## config.mk

```make
export PLATFORM = asap7
export DESIGN_NAME = raster_engine
export DESIGN_NICKNAME = d
export VERILOG_FILES = /design/src/rtl/raster_pkg.sv /design/src/rtl/raster_line_stepper.sv /design/src/rtl/raster_engine.sv
export SDC_FILE = /design/constraint.sdc
export NUM_CORES = 1
export LEC_CHECK = 0
export ABC_AREA = 1
export BUFFER_PORTS_ARGS = -buffer_cell BUFx2_ASAP7_75t_R
export CAP_MARGIN = 20
export CORE_MARGIN = 1.2
export CORE_UTILIZATION = 50
export CORNER = TC
export CTS_CLUSTER_DIAMETER = 30
export DETAILED_ROUTE_END_ITERATION = 10
export GPL_ROUTABILITY_DRIVEN = 0
export HOLD_SLACK_MARGIN = 15.0
export PLACE_DENSITY = 0.69
export SLEW_MARGIN = 20
export SYNTH_ARGS = -nofsm -noshare
export SYNTH_HDL_FRONTEND = slang
export SYNTH_HIERARCHICAL = 1
export SYNTH_MINIMUM_KEEP_SIZE = 0
export SYNTH_SLANG_ARGS = --single-unit
```

## constraint.sdc

```tcl
# times in ps, capacitances in fF
create_clock -name clk -period 570 [get_ports clk]
set_clock_uncertainty 20 [all_clocks]
set_input_delay 142.5 -clock clk [delete_from_list [all_inputs] [get_ports clk]]
set_output_delay 142.5 -clock clk [all_outputs]
set_load 2 [all_outputs]
```

## src/rtl/raster_pkg.sv

```systemverilog
// Shared types and constants for the 8x8 raster engine.
package raster_pkg;

    localparam int GRID_DIM = 8;
    localparam int COORD_W  = 3;

    typedef logic [COORD_W-1:0] coord_t;

    typedef enum logic [1:0] {
        OP_CLEAR = 2'b00,
        OP_PIXEL = 2'b01,
        OP_LINE  = 2'b10,
        OP_RECT  = 2'b11
    } opcode_t;

    typedef enum logic [1:0] {
        ST_IDLE = 2'b00,
        ST_DRAW = 2'b01,
        ST_DONE = 2'b10
    } state_t;

    // Last covered coordinate of a span, clamped to the grid edge (4-bit arithmetic).
    function automatic coord_t clip_end(input coord_t start, input coord_t len);
        logic [COORD_W:0] sum;
        sum = {1'b0, start} + {1'b0, len} - 4'd1;
        return (sum > 4'(GRID_DIM - 1)) ? coord_t'(GRID_DIM - 1) : sum[COORD_W-1:0];
    endfunction

endpackage

```

## src/rtl/raster_line_stepper.sv

```systemverilog
// Integer Bresenham stepper: load endpoints, then one step per strobe until last.
module raster_line_stepper
    import raster_pkg::*;
(
    input  logic   clk,
    input  logic   rst,
    input  logic   load,
    input  logic   step,
    input  coord_t x1,
    input  coord_t y1,
    input  coord_t x2,
    input  coord_t y2,
    output coord_t x,
    output coord_t y,
    output logic   last
);

    // dx is |dx| (>= 0), dy is -|dy| (<= 0); err stays within +-14
    logic signed [5:0] dx, dy, err, err_n, ld_dx, ld_dy;
    logic signed [6:0] e2, dx_w, dy_w;
    logic              sx_neg, sy_neg;
    coord_t            xe, ye, x_n, y_n;

    always_comb begin
        ld_dx = (x2 >= x1) ? $signed({3'b000, x2 - x1}) : $signed({3'b000, x1 - x2});
        ld_dy = (y2 >= y1) ? -$signed({3'b000, y2 - y1}) : -$signed({3'b000, y1 - y2});
        dx_w  = {dx[5], dx};
        dy_w  = {dy[5], dy};
        e2    = {err, 1'b0};
        err_n = err;
        x_n   = x;
        y_n   = y;
        if (e2 >= dy_w) begin
            err_n = err_n + dy;
            x_n   = sx_neg ? x - 3'd1 : x + 3'd1;
        end
        if (e2 <= dx_w) begin
            err_n = err_n + dx;
            y_n   = sy_neg ? y - 3'd1 : y + 3'd1;
        end
    end

    assign last = (x == xe) && (y == ye);

    always_ff @(posedge clk or posedge rst) begin
        if (rst) begin
            x      <= '0;
            y      <= '0;
            xe     <= '0;
            ye     <= '0;
            dx     <= '0;
            dy     <= '0;
            err    <= '0;
            sx_neg <= 1'b0;
            sy_neg <= 1'b0;
        end else if (load) begin
            x      <= x1;
            y      <= y1;
            xe     <= x2;
            ye     <= y2;
            dx     <= ld_dx;
            dy     <= ld_dy;
            err    <= ld_dx + ld_dy;
            sx_neg <= (x2 < x1);
            sy_neg <= (y2 < y1);
        end else if (step) begin
            x   <= x_n;
            y   <= y_n;
            err <= err_n;
        end
    end

endmodule

```

## src/rtl/raster_engine.sv

```systemverilog
// 8x8 framebuffer rasteriser: CLEAR / PIXEL / LINE / RECT, one write per DRAW cycle.
// Define RASTER_XOR_EN to make PIXEL, LINE and RECT toggle pixels instead of setting them.
//   state   | meaning
//   ST_IDLE | waiting for cmd_valid; only state that accepts a command
//   ST_DRAW | executing the latched command, one row or pixel per cycle
//   ST_DONE | single-cycle completion pulse, strobes still dropped
module raster_engine
    import raster_pkg::*;
(
    input  logic       clk,
    input  logic       rst,
    input  logic       cmd_valid,
    input  logic [1:0] cmd,
    input  logic [2:0] x1,
    input  logic [2:0] y1,
    input  logic [2:0] x2,
    input  logic [2:0] y2,
    input  logic [2:0] width,
    input  logic [2:0] height,
    output logic       busy,
    output logic       done,
    output logic       cmd_drop,
    input  logic [2:0] rd_row,
    output logic [7:0] rd_data
);

    state_t  state, state_n;
    opcode_t op;
    coord_t  rx, ry, rx0, rx_end, ry_end, clr_left, clr_row;
    coord_t  wr_x, wr_y, ln_x, ln_y;
    logic    rect_empty, accept, wr_en, clr_en, ln_step, ln_last;
    logic [GRID_DIM*GRID_DIM-1:0] fb;

    assign accept   = cmd_valid && (state == ST_IDLE);
    assign busy     = (state != ST_IDLE);
    assign done     = (state == ST_DONE);
    assign clr_row  = ~clr_left;   // down-counter 7..0 clears rows 0..7
    assign rd_data  = fb[{rd_row, 3'b000} +: GRID_DIM];

    raster_line_stepper u_line (
        .clk  (clk),
        .rst  (rst),
        .load (accept),
        .step (ln_step),
        .x1   (x1),
        .y1   (y1),
        .x2   (x2),
        .y2   (y2),
        .x    (ln_x),
        .y    (ln_y),
        .last (ln_last)
    );

    always_ff @(posedge clk or posedge rst) begin
        if (rst) state <= ST_IDLE;
        else     state <= state_n;
    end

    always_comb begin
        state_n = state;
        wr_en   = 1'b0;
        clr_en  = 1'b0;
        ln_step = 1'b0;
        wr_x    = ln_x;
        wr_y    = ln_y;
        case (state)
            ST_IDLE: if (accept) state_n = ST_DRAW;
            ST_DRAW: begin
                case (op)
                    OP_CLEAR: begin
                        clr_en = 1'b1;
                        if (clr_left == '0) state_n = ST_DONE;
                    end
                    OP_PIXEL: begin
                        wr_en   = 1'b1;
                        wr_x    = rx;
                        wr_y    = ry;
                        state_n = ST_DONE;
                    end
                    OP_LINE: begin
                        wr_en = 1'b1;
                        if (ln_last) state_n = ST_DONE;
                        else         ln_step = 1'b1;
                    end
                    default: begin
                        wr_x = rx;
                        wr_y = ry;
                        if (rect_empty) begin
                            state_n = ST_DONE;
                        end else begin
                            wr_en = 1'b1;
                            if ((rx == rx_end) && (ry == ry_end)) state_n = ST_DONE;
                        end
                    end
                endcase
            end
            ST_DONE: state_n = ST_IDLE;
            default: state_n = ST_IDLE;
        endcase
    end

    always_ff @(posedge clk or posedge rst) begin
        if (rst) begin
            op         <= OP_CLEAR;
            rx         <= '0;
            ry         <= '0;
            rx0        <= '0;
            rx_end     <= '0;
            ry_end     <= '0;
            rect_empty <= 1'b0;
            clr_left   <= '0;
        end else if (accept) begin
            op         <= opcode_t'(cmd);
            rx         <= x1;
            ry         <= y1;
            rx0        <= x1;
            rx_end     <= clip_end(x1, width);
            ry_end     <= clip_end(y1, height);
            rect_empty <= (width == '0) || (height == '0);
            clr_left   <= coord_t'(GRID_DIM - 1);
        end else if (state == ST_DRAW) begin
            if (op == OP_CLEAR) clr_left <= clr_left - 3'd1;
            if ((op == OP_RECT) && !rect_empty) begin
                if (rx == rx_end) begin
                    rx <= rx0;
                    ry <= ry + 3'd1;
                end else begin
                    rx <= rx + 3'd1;
                end
            end
        end
    end

    always_ff @(posedge clk or posedge rst) begin
        if (rst) begin
            cmd_drop <= 1'b0;
        end else if (cmd_valid && busy) begin
            cmd_drop <= 1'b1;
        end
    end

    always_ff @(posedge clk or posedge rst) begin
        if (rst) begin
            fb <= '0;
        end else if (clr_en) begin
            fb[{clr_row, 3'b000} +: GRID_DIM] <= '0;
        end else if (wr_en) begin
`ifdef RASTER_XOR_EN
            fb[{wr_y, wr_x}] <= ~fb[{wr_y, wr_x}];
`else
            fb[{wr_y, wr_x}] <= 1'b1;
`endif
        end
    end

endmodule

```

==> results of run 1 <==
-- layout by cell type (no fill, tap or decap), types with 8 or more instances in the layout --
cell	Yosys	final
AND3x1	15	15
FAx1	10	10
BUFx2	29	37
BUFx3	6	8
OA21x2	10	10
AOI21x1	92	92
AOI22x1	8	8
XOR2x2	14	14
NOR2x1	71	71
INVx1	73	72
NAND2x2	12	12
TIEHIx1	2	115
OAI21x1	29	29
NAND2x1	114	114
DFFASRHQNx1	115	115
BUFx10	0	21
AND2x2	34	34
OR3x1	12	12
XNOR2x2	17	17
NOR2x2	13	13
AO21x1	135	135
-- cell type report --
class / instances / area, sq um
clock buffers: 23 / 4.461
tie cells: 115 / 5.030
clock inverters: 9 / 0.7873
inverters: 82 / 3.937
flip-flops and latches: 115 / 43.59
fillers: 1311 / 95.82
multi-input cells: 614 / 64.74
well taps: 110 / 3.208
repair buffers: 47 / 3.762
-- sequential cells by signal, summed over array words and instances (netlist names), 2 cells and up --
register    count
clr_left        3
fb             64
op              2
rx              3
rx0             3
rx_end          3
ry              3
ry_end          3
state           2
u_line/dx       3
u_line/dy       4
u_line/err      6
u_line/x        3
u_line/xe       3
u_line/y        3
u_line/ye       3
-- metrics by stage --
stage | setup WS, ps | total power (uW) | instance area [sq um] | cells | utilization, %
detailed placement | 54.88 | 1352 | 124.0 | 1081 | 55.02
CTS | 57.00 | 1627 | 129.2 | 1113 | 57.35
global placement | 57.72 | 1344 | 124.0 | 1081 | 55.02
floorplan | 83.48 | 1283 | 121.0 | 967 | -
finish | 57.37 | 1622 | 129.5 | 1115 | 57.48
global route | 34.48 | 1686 | 129.5 | 1115 | 57.48
-- layer usage --
layer  part of all wire (%)  vias up  track usage, %
M1                        -     2928               -
M3                       52      316           18.09
M2                       39     4343           20.30
M4                      7.1       26           2.052
M7                        0        -               0
M5                      1.3        0           1.823
M6                        0        0               0
-- worst min path at each step --
| stage | start | end | slack, ps |
|---|---|---|---|
| after CTS | rx0[2] | rx0[2] | 36 |
| after detailed placement | rx0[2] | rx0[2] | 37 |
| after global placement | rx0[2] | rx0[2] | 37 |
| after floorplan | rx0[2] | rx0[2] | 35 |
| after global routing | fb[4] | fb[4] | 38 |
| final | rx0[2] | rx0[2] | 36 |
-- cell families (layout without fill, tap and decap cells) --
| kind of cell | Yosys count | after routing |
|---|---|---|
| other cells | 2 | 115 |
| compound gates | 280 | 280 |
| xor+xnor | 31 | 31 |
| buf+inv | 123 | 161 |
| flops | 115 | 115 |
| fa+ha+maj | 11 | 11 |
| simple gates | 292 | 292 |
-- worst register-to-register path, stage delays in order, from the launching register on --
cell and delay [ps]:
DFFASRHQNx1 104, AND2x4 43, OAI21x1 14, NOR3x1 20
AOI21x1 48, NOR2x1 25, XOR2x2 35, AND2x2 23
FAx1 30, INVx1 21, OAI21x1 20, AOI21x1 23
AND2x4 30, NOR2x1 11, NAND2x1 13, AOI22x1 15
-- power by group through the flow --
stage,Combinational [uW],Sequential (uW),Clock [uW]
6_report,872,474,276
2_1_floorplan,845,438,0
5_1_grt,918,482,287
3_3_place_gp,867,478,0
3_5_place_dp,873,479,0
4_1_cts,875,474,278
==> impl_metrics.json, run 1 <==
{
  "insertion_delay_ps": 83,
  "dr_wl_m4_um": 150,
  "crit_required_ps": 614,
  "wl_m3_um": 1108,
  "switchingPower_uw": 748.1,
  "synth_comb_area_leader": "compound AO/OA/AOI/OAI gates",
  "dp_hpwl_um": 1593,
  "hold_viol": 0,
  "postCtsSetupRepairBufs": 0,
  "area_growth_pct": 11.60,
  "setup_viol": 0,
  "crit_path_start_kind": "flop",
  "synth-simple-area-share_pct": 24.64,
  "path_class": "reg2reg",
  "post_cts_resized": 0,
  "numCtsBuffers": 17,
  "drt_iter0_markers": 137,
  "r2r_slack_ps": 57,
  "ys_async_sr_fraction_pct": 100.0,
  "min_period_ps": 512.6,
  "seq_area_frac_synth_pct": 37.56,
  "synth_warnings": 33,
  "die-area_sq_um": 311.0,
  "rsz0062_at_grt": "false",
  "fin_setup_tns_ps": 0,
  "start_util_pct": 51.50,
  "fin_nets": 1028,
  "avgRoutedWirePerCell_um": 1.900,
  "crit_path_end": "u_line/err[3]",
  "switching_share_pct": 46.12,
  "period_share_pct": 89.94,
  "synth_area_sq_um": 116.1,
  "slew_headroom_pct": 51.39,
  "seqPwrFrac_pct": 29.2,
  "drc": 0,
  "crit_family": "simple AND/OR/NAND/NOR gates",
  "synth_commonest_cells": "AO21x1 (135), DFFASRHQNx1 (115), NAND2x1 (114), AOI21x1 (92), INVx1 (73)",
  "grt-ovfl-total": 0,
  "grt_max_degree": 57,
  "post_drt_via_cell_ratio": 6.828,
  "maxCapViolCount": 0,
  "drv_slew": 0,
  "path_cells": "AND2x4 > OAI21x1 > NOR3x1 > AOI21x1 > NOR2x1 > XOR2x2 > AND2x2 > FAx1 > INVx1 > OAI21x1 > AOI21x1 > AND2x4 > NOR2x1 > NAND2x1 > AOI22x1",
  "status": "finished, final reports clean",
  "grt_pass1_wl_um": 3439,
  "routed_wirelength_um": 2119,
  "grt_pass1_vias": 6944,
  "yosys.area_share.adder_pct": 1.884,
  "worst_ep_arrival_time_ps": 557,
  "synth_xor_area_share_pct": 4.284,
  "pin_count": 37,
  "drive_gt1_share_pct": 20.50,
  "ys_dominant_reg_cell": "DFFASRHQNx1",
  "rows": 55,
  "path_clk_slew_ps": 15,
  "r2r_end": "u_line/err[3]",
  "detail-route-antenna-nets": 0,
  "die_h_um": 17.64,
  "ys_ff_latch": 115,
  "powerDensity_nw_per_um2": 12530,
  "p_leak_uw": 0.08569,
  "slowest_delay_ps": 104,
  "synthTopCellsByArea": "DFFASRHQNx1 (38%), AO21x1 (10%), AOI21x1 (9.2%)",
  "die_w_um": 17.64,
  "tightest_slew_ps": 155.6,
  "critPathMaxFanout": 9,
  "vias": 7613,
  "internal_power_uw": 874.0,
  "synth_area_leader_cell": "DFFASRHQNx1",
  "netlist_instances": 854,
  "ctsHoldBuffers": 0,
  "syn_avg_cell_area_sq_um": 0.1359,
  "cp-end-kind": "flop",
  "path_buf_inv": 1,
  "post-synth-top-area-fraction_pct": 37.56,
  "hold_path_depth": 1,
  "r2r_cells": 15,
  "peakVddDrop_uv": 4045,
  "h-tree-depth": 4,
  "holdWs_ps": 36.33,
  "io_buffers": 36,
  "clockBufferDepth": 2,
  "crit_slowest_cell": "DFFASRHQNx1",
  "yosysMostFrequentCell": "AO21x1",
  "synth_compound_area_share_pct": 24.97,
  "crit_cells": 15,
  "worstHoldPathType": "reg2reg",
  "coreArea_sq_um": 225.3,
  "yosysUniqueCellTypes": 40,
  "pwr-share-clk_pct": 17.0,
  "cts_root_buffer": "BUFx4",
  "fmax_mhz": 1951,
  "grt_use_total_pct": 8.683,
  "combPwrFrac_pct": 53.8,
  "startpoint": "u_line/dy[4]",
  "cts_sinks": 115,
  "wirelength_m2_um": 832,
  "first_pass_iters": 4,
  "r2r_start": "u_line/dy[4]",
  "cts_tree": "done",
  "diodes": 0
}
(Power assumes the default switching activity.)
==> inputs of run 2 (changes only) <==
- ABC_AREA: 1 -> not set
- SKIP_LAST_GASP: not set -> 1
==> impl_metrics.json, run 2 <==
{
  "ys_async_sr_fraction_pct": 100.0,
  "vias": 8135,
  "clockBufferDepth": 2,
  "holdWs_ps": 38.04,
  "start_util_pct": 51.52,
  "die_h_um": 17.34,
  "grt_pass1_wl_um": 3568,
  "r2r_start": "u_line/dy[4]",
  "fin_nets": 1000,
  "rows": 54,
  "multi_input_area_sq_um": 58.22,
  "top_regs": "fb (64), u_line/err (6), u_line/dy (4)",
  "io_buffers": 36,
  "top_register": "fb",
  "min_to": "rx0[2]",
  "drt_iter0_markers": 307,
  "yosysUniqueCellTypes": 44,
  "ys_ff_latch": 115,
  "r2r_cells": 16,
  "maxCapViolCount": 0,
  "critPathMaxFanout": 4,
  "layout_common_cells": "INVx1 (119), DFFASRHQNx1 (115), TIEHIx1 (115)",
  "ys_dominant_reg_cell": "DFFASRHQNx1",
  "die_w_um": 17.34,
  "cp-end-kind": "flop",
  "r2r_end": "u_line/err[4]",
  "seq_area_frac_synth_pct": 39.08,
  "synth_area_sq_um": 111.5,
  "powerDensity_nw_per_um2": 11890,
  "routed_wirelength_um": 2221,
  "period_share_pct": 97.29,
  "coreArea_sq_um": 216.5,
  "avgRoutedWirePerCell_um": 2.047,
  "dp_hpwl_um": 1603,
  "worst_ep_arrival_time_ps": 601,
  "seq_area_sq_um": 43.59,
  "status": "finished, final reports clean",
  "setup_viol": 0,
  "hold_path_depth": 1,
  "yosysMostFrequentCell": "INVx1",
  "numCtsBuffers": 17,
  "grt_use_total_pct": 9.074,
  "slew_headroom_pct": 49.64,
  "hold_start": "rx0[2]",
  "die-area_sq_um": 300.5,
  "worstHoldPathType": "reg2reg",
  "dp.cells": 1047,
  "tightest_slew_ps": 161.1,
  "netlist_instances": 813,
  "pin_count": 37,
  "grt_max_degree": 57,
  "cts_sinks": 115,
  "drv_slew": 0,
  "synth_area_leader_cell": "DFFASRHQNx1",
  "p_leak_uw": 0.08465,
  "area_growth_pct": 13.28,
  "filler_cell_count": 1165,
  "first_pass_iters": 4,
  "final_common_cell": "INVx1",
  "post-synth-top-area-fraction_pct": 39.08,
  "largest_register_ffs": 64,
  "post_drt_via_cell_ratio": 7.498,
  "drive_gt1_share_pct": 30.91,
  "crit_path_start_kind": "flop",
  "path_clk_slew_ps": 15,
  "h-tree-depth": 4,
  "cts_root_buffer": "BUFx4",
  "detail-route-antenna-nets": 0,
  "min_period_ps": 554.6,
  "path_class": "reg2reg",
  "crit_required_ps": 617,
  "synth_commonest_cells": "INVx1 (120), DFFASRHQNx1 (115), NAND2x1 (78), AO32x1 (57), OA211x2 (45)",
  "syn_avg_cell_area_sq_um": 0.1372,
  "power_uw": 1503,
  "diodes": 0,
  "drc": 0,
  "insertion_delay_ps": 83,
  "synthTopCellsByArea": "DFFASRHQNx1 (39%), NAND2x1 (6.1%), AO32x1 (6.0%)",
  "cts_tree": "done",
  "grt-ovfl-total": 0,
  "r2r_slack_ps": 15,
  "hold_viol": 0,
  "peakVddDrop_uv": 3284,
  "grt_pass1_vias": 7163,
  "final-instance-count-excl-fill": 1085,
  "synth_warnings": 33,
  "fmax_mhz": 1803
}
-- run 2: cell types whose count changed in the layout (fill, tap and decap cells not counted), sizes merged, moves of 42 or more --
cell	before	now
AO21	135	30
AOI21	92	5
NOR2	84	23
AO32	0	57
NAND2	126	78
INV	91	135
OA211	3	45
-- run 2: worst max-delay path: stages, from the launching register on --
cell	delay (ps)
DFFASRHQNx1	69
OR4x1	44
AOI211x1	28
NOR3x1	28
OAI21x1	19
AND2x2	23
XNOR2x2	26
AND2x4	21
FAx1	20
OR2x2	28
AO21x1	25
OA33x2	35
OA211x2	38
OA21x2	23
OR3x1	32
XOR2x2	33
OA211x2	25
-- run 2: how the worst max path moves through the flow --
| stage | startpoint | endpoint | slack, ps |
|---|---|---|---|
| floorplan | u_line/err[4] | u_line/err[4] | -37 |
| global placement | u_line/err[4] | u_line/err[4] | 15 |
| detailed placement | u_line/err[4] | u_line/err[4] | 8 |
| CTS | u_line/err[4] | u_line/err[4] | 8 |
| global route | u_line/dy[4] | u_line/err[5] | -0.4 |
| finish | u_line/dy[4] | u_line/err[4] | 15 |
-- run 2: power breakdown --
part / switching (uW) / total [uW] / leakage [uW] / internal, uW
Sequential: 90.2 / 450 / 0.0192 / 360
Combinational: 382 / 781 / 0.0581 / 399
Clock: 108 / 272 / 0.00740 / 164
-- run 2: stage by stage --
step	setup TNS (ps)	worst slack, ps	util [%]	instance area, sq um
finish	0	15.45	58.36	126.4
global route	-0.7779	-0.4021	58.36	126.4
CTS	0	7.740	58.00	125.6
detailed placement	0	7.753	55.61	120.4
global placement	0	15.22	55.61	120.4
floorplan	-87.11	-36.81	-	116.5
-- run 2: what timing repair did --
action	4_1_cts	5_1_grt
hold buffers	0	0
resized for setup	0	3
setup endpoints to repair	0	2
setup buffers	0	4
-- run 2: kinds of logic after synthesis --
logic type | after synthesis | share of synthesized area [%]
compound gates | 218 | 23.05
xor+xnor | 45 | 6.497
fa+ha+maj | 13 | 2.183
buf+inv | 173 | 8.810
flops | 115 | 39.08
other cells | 2 | 0.07843
simple gates | 247 | 20.30
-- run 2: layout make-up --
class / count / share of cell area [%]
clock inverter: 10 / 0.6693
tie: 115 / 3.981
tap: 108 / 2.493
sequential: 115 / 34.50
multi-input combinational: 523 / 46.08
timing repair buffer: 67 / 4.454
inverter: 125 / 4.397
clock buffer: 22 / 3.427
-- run 2: layer usage --
metal,global-route usage (%),up-vias,wire length [um]
M1,-,3004,-
M2,21.91,4574,834
M3,18.83,518,1147
M7,0,-,0
M4,1.707,39,209
M6,0,0,0
M5,1.755,0,30
==> inputs of run 3 (changes only) <==
- CORE_UTILIZATION: 50 -> 60
- CTS_BUF_LIST: not set -> BUFx4_ASAP7_75t_R BUFx8_ASAP7_75t_R
- PLACE_DENSITY: 0.69 -> 0.8
- SETUP_SLACK_MARGIN: not set -> 30.0
==> impl_metrics.json, run 3 (synthesized netlist as in run 2, its figures left out) <==
{
  "min_period_ps": 548.9,
  "drv_slew": 0,
  "dp_hpwl_um": 1593,
  "cts_root_buffer": "BUFx4",
  "drt_iter0_markers": 176,
  "die_w_um": 16.03,
  "setup_viol": 0,
  "grt_max_degree": 46,
  "r2r_slack_ps": 21,
  "fin_nets": 1000,
  "period_share_pct": 96.30,
  "holdWs_ps": 38.51,
  "cts_tree": "done",
  "path_cells": "BUFx3 > NAND2x1 > OA31x2 > NOR3x1 > OAI21x1 > AND2x2 > XNOR2x2 > AND2x4 > FAx1 > OR2x2 > AO21x1 > OA33x2 > OA211x2 > OA21x2 > OR3x1 > XOR2x2 > OA211x2",
  "first_pass_iters": 6,
  "r2r_cells": 17,
  "top_regs": "fb (64), u_line/err (6), u_line/dy (4)",
  "hold_viol": 0,
  "final_common_cell": "INVx1",
  "area_growth_pct": 12.30,
  "vias": 8152,
  "die-area_sq_um": 257.1,
  "setup_ws_ps": 21.07,
  "crit_slowest_cell": "DFFASRHQNx1",
  "r2r_end": "u_line/err[4]",
  "layout_common_cells": "INVx1 (119), DFFASRHQNx1 (115), TIEHIx1 (115)",
  "post_drt_via_cell_ratio": 7.583,
  "slew_headroom_pct": 36.50,
  "path_class": "reg2reg",
  "grt-ovfl-total": 0,
  "io_buffers": 36,
  "crit_required_ps": 608,
  "drive_gt1_share_pct": 30.91,
  "critPathMaxFanout": 6,
  "routed_wirelength_um": 2231,
  "diodes": 0,
  "r2r_start": "u_line/err[3]",
  "rsz0062_at_grt": "true",
  "numCtsBuffers": 17,
  "clockBufferDepth": 2,
  "dp_slack_ps": 14.03,
  "worstHoldPathType": "reg2reg",
  "min_to": "rx0[2]",
  "cp-end-kind": "flop",
  "top_register": "fb",
  "seq_area_sq_um": 43.59,
  "multi_input_area_sq_um": 58.33,
  "drc": 0,
  "worst_ep_arrival_time_ps": 587,
  "tightest_slew_ps": 203.2,
  "start_util_pct": 62.20,
  "avgRoutedWirePerCell_um": 2.075,
  "insertion_delay_ps": 78,
  "largest_register_ffs": 64,
  "crit_path_start_kind": "flop",
  "hold_path_depth": 1,
  "peakVddDrop_uv": 3829,
  "slowest_delay_ps": 61,
  "path_clk_slew_ps": 15,
  "die_h_um": 16.03,
  "cts_sinks": 115,
  "hold_start": "rx0[2]",
  "pin_count": 37,
  "grt_pass1_wl_um": 3536,
  "p_leak_uw": 0.08274,
  "status": "finished, final reports clean",
  "powerDensity_nw_per_um2": 11710,
  "h-tree-depth": 4,
  "fmax_mhz": 1822,
  "rows": 49,
  "filler_cell_count": 952,
  "crit_top_cell": "OA211x2",
  "grt_use_total_pct": 10.43,
  "coreArea_sq_um": 179.3,
  "grt_pass1_vias": 7147,
  "maxCapViolCount": 0,
  "detail-route-antenna-nets": 0
}
==> run 3: how the worst max path moves through the flow <==
| stage | cells after the start | slack [ps] | startpoint | endpoint |
|---|---|---|---|---|
| floorplan | 17 | -37 | u_line/err[4] | u_line/err[4] |
| global placement | 16 | 23 | u_line/dy[4] | u_line/err[4] |
| detailed placement | 13 | 14 | y2[0] | u_line/err[5] |
| CTS | 16 | 27 | u_line/err[5] | u_line/err[4] |
| global route | 16 | 11 | u_line/dy[4] | u_line/err[5] |
| finish | 17 | 21 | u_line/err[3] | u_line/err[4] |
==> run 3: report_power, final <==
| group | switching (uW) | internal (uW) | total, uW |
|---|---|---|---|
| clock | 95.5 | 124 | 219 |
| sequential | 91.5 | 360 | 451 |
| combinational | 390 | 406 | 796 |
| total | 577 | 890 | 1470 |
==> run 3: layer usage <==
layer | part of all wire, % | GRT usage, % | vias to the layer above | wire [um]
M4 | 12 | 2.229 | 39 | 266
M2 | 34 | 24.41 | 4475 | 766
M5 | 1.3 | 2.067 | 2 | 29
M1 | - | - | 3004 | -
M6 | 0 | 0 | 2 | 0
M3 | 52 | 21.93 | 630 | 1167
M7 | 0.045 | 0 | - | 1
==> run 3: cell type report <==
type | count | share of cell area, %
well taps | 98 | 2.281
multi-input cells | 523 | 46.57
tie cells | 115 | 4.016
clock buffers | 22 | 2.840
flip-flops and latches | 115 | 34.80
inverters | 125 | 4.435
repair buffers | 67 | 4.493
clock inverters | 10 | 0.5587
==> run 3: worst max-delay path, delay by kind of cell (launching register included) <==
| family | cells | cell delay (ps) |
|---|---|---|
| DFF | 1 | 61 |
| buffers and inverters | 1 | 31 |
| adders and majority gates | 1 | 20 |
| xor gates and xnor gates | 2 | 58 |
| AOI/OAI and AO/OA | 7 | 200 |
| and+or+nand+nor | 6 | 138 |
==> run 3: metrics by stage <==
step / total power, uW / TNS (ps) / util [%] / area (sq um) / cells
6_report: 1467 / 0 / 69.85 / 125.3 / 1075
5_1_grt: 1515 / 0 / 69.85 / 125.3 / 1075
4_1_cts: 1448 / 0 / 69.44 / 124.5 / 1070
3_5_place_dp: 1217 / 0 / 66.74 / 119.7 / 1032
3_3_place_gp: 1209 / 0 / 66.74 / 119.7 / 1032
2_1_floorplan: 1142 / -87.11 / - / 116.5 / 926
==> run 3: what timing repair did <==
item | in CTS | in global routing
hold endpoints to repair | 0 | 0
endpoints found under the setup margin | 2 | 3
gates resized for setup | 1 | 2
setup buffers | 6 | 3
hold buffers | 0 | 0
pin swaps | 5 | 2
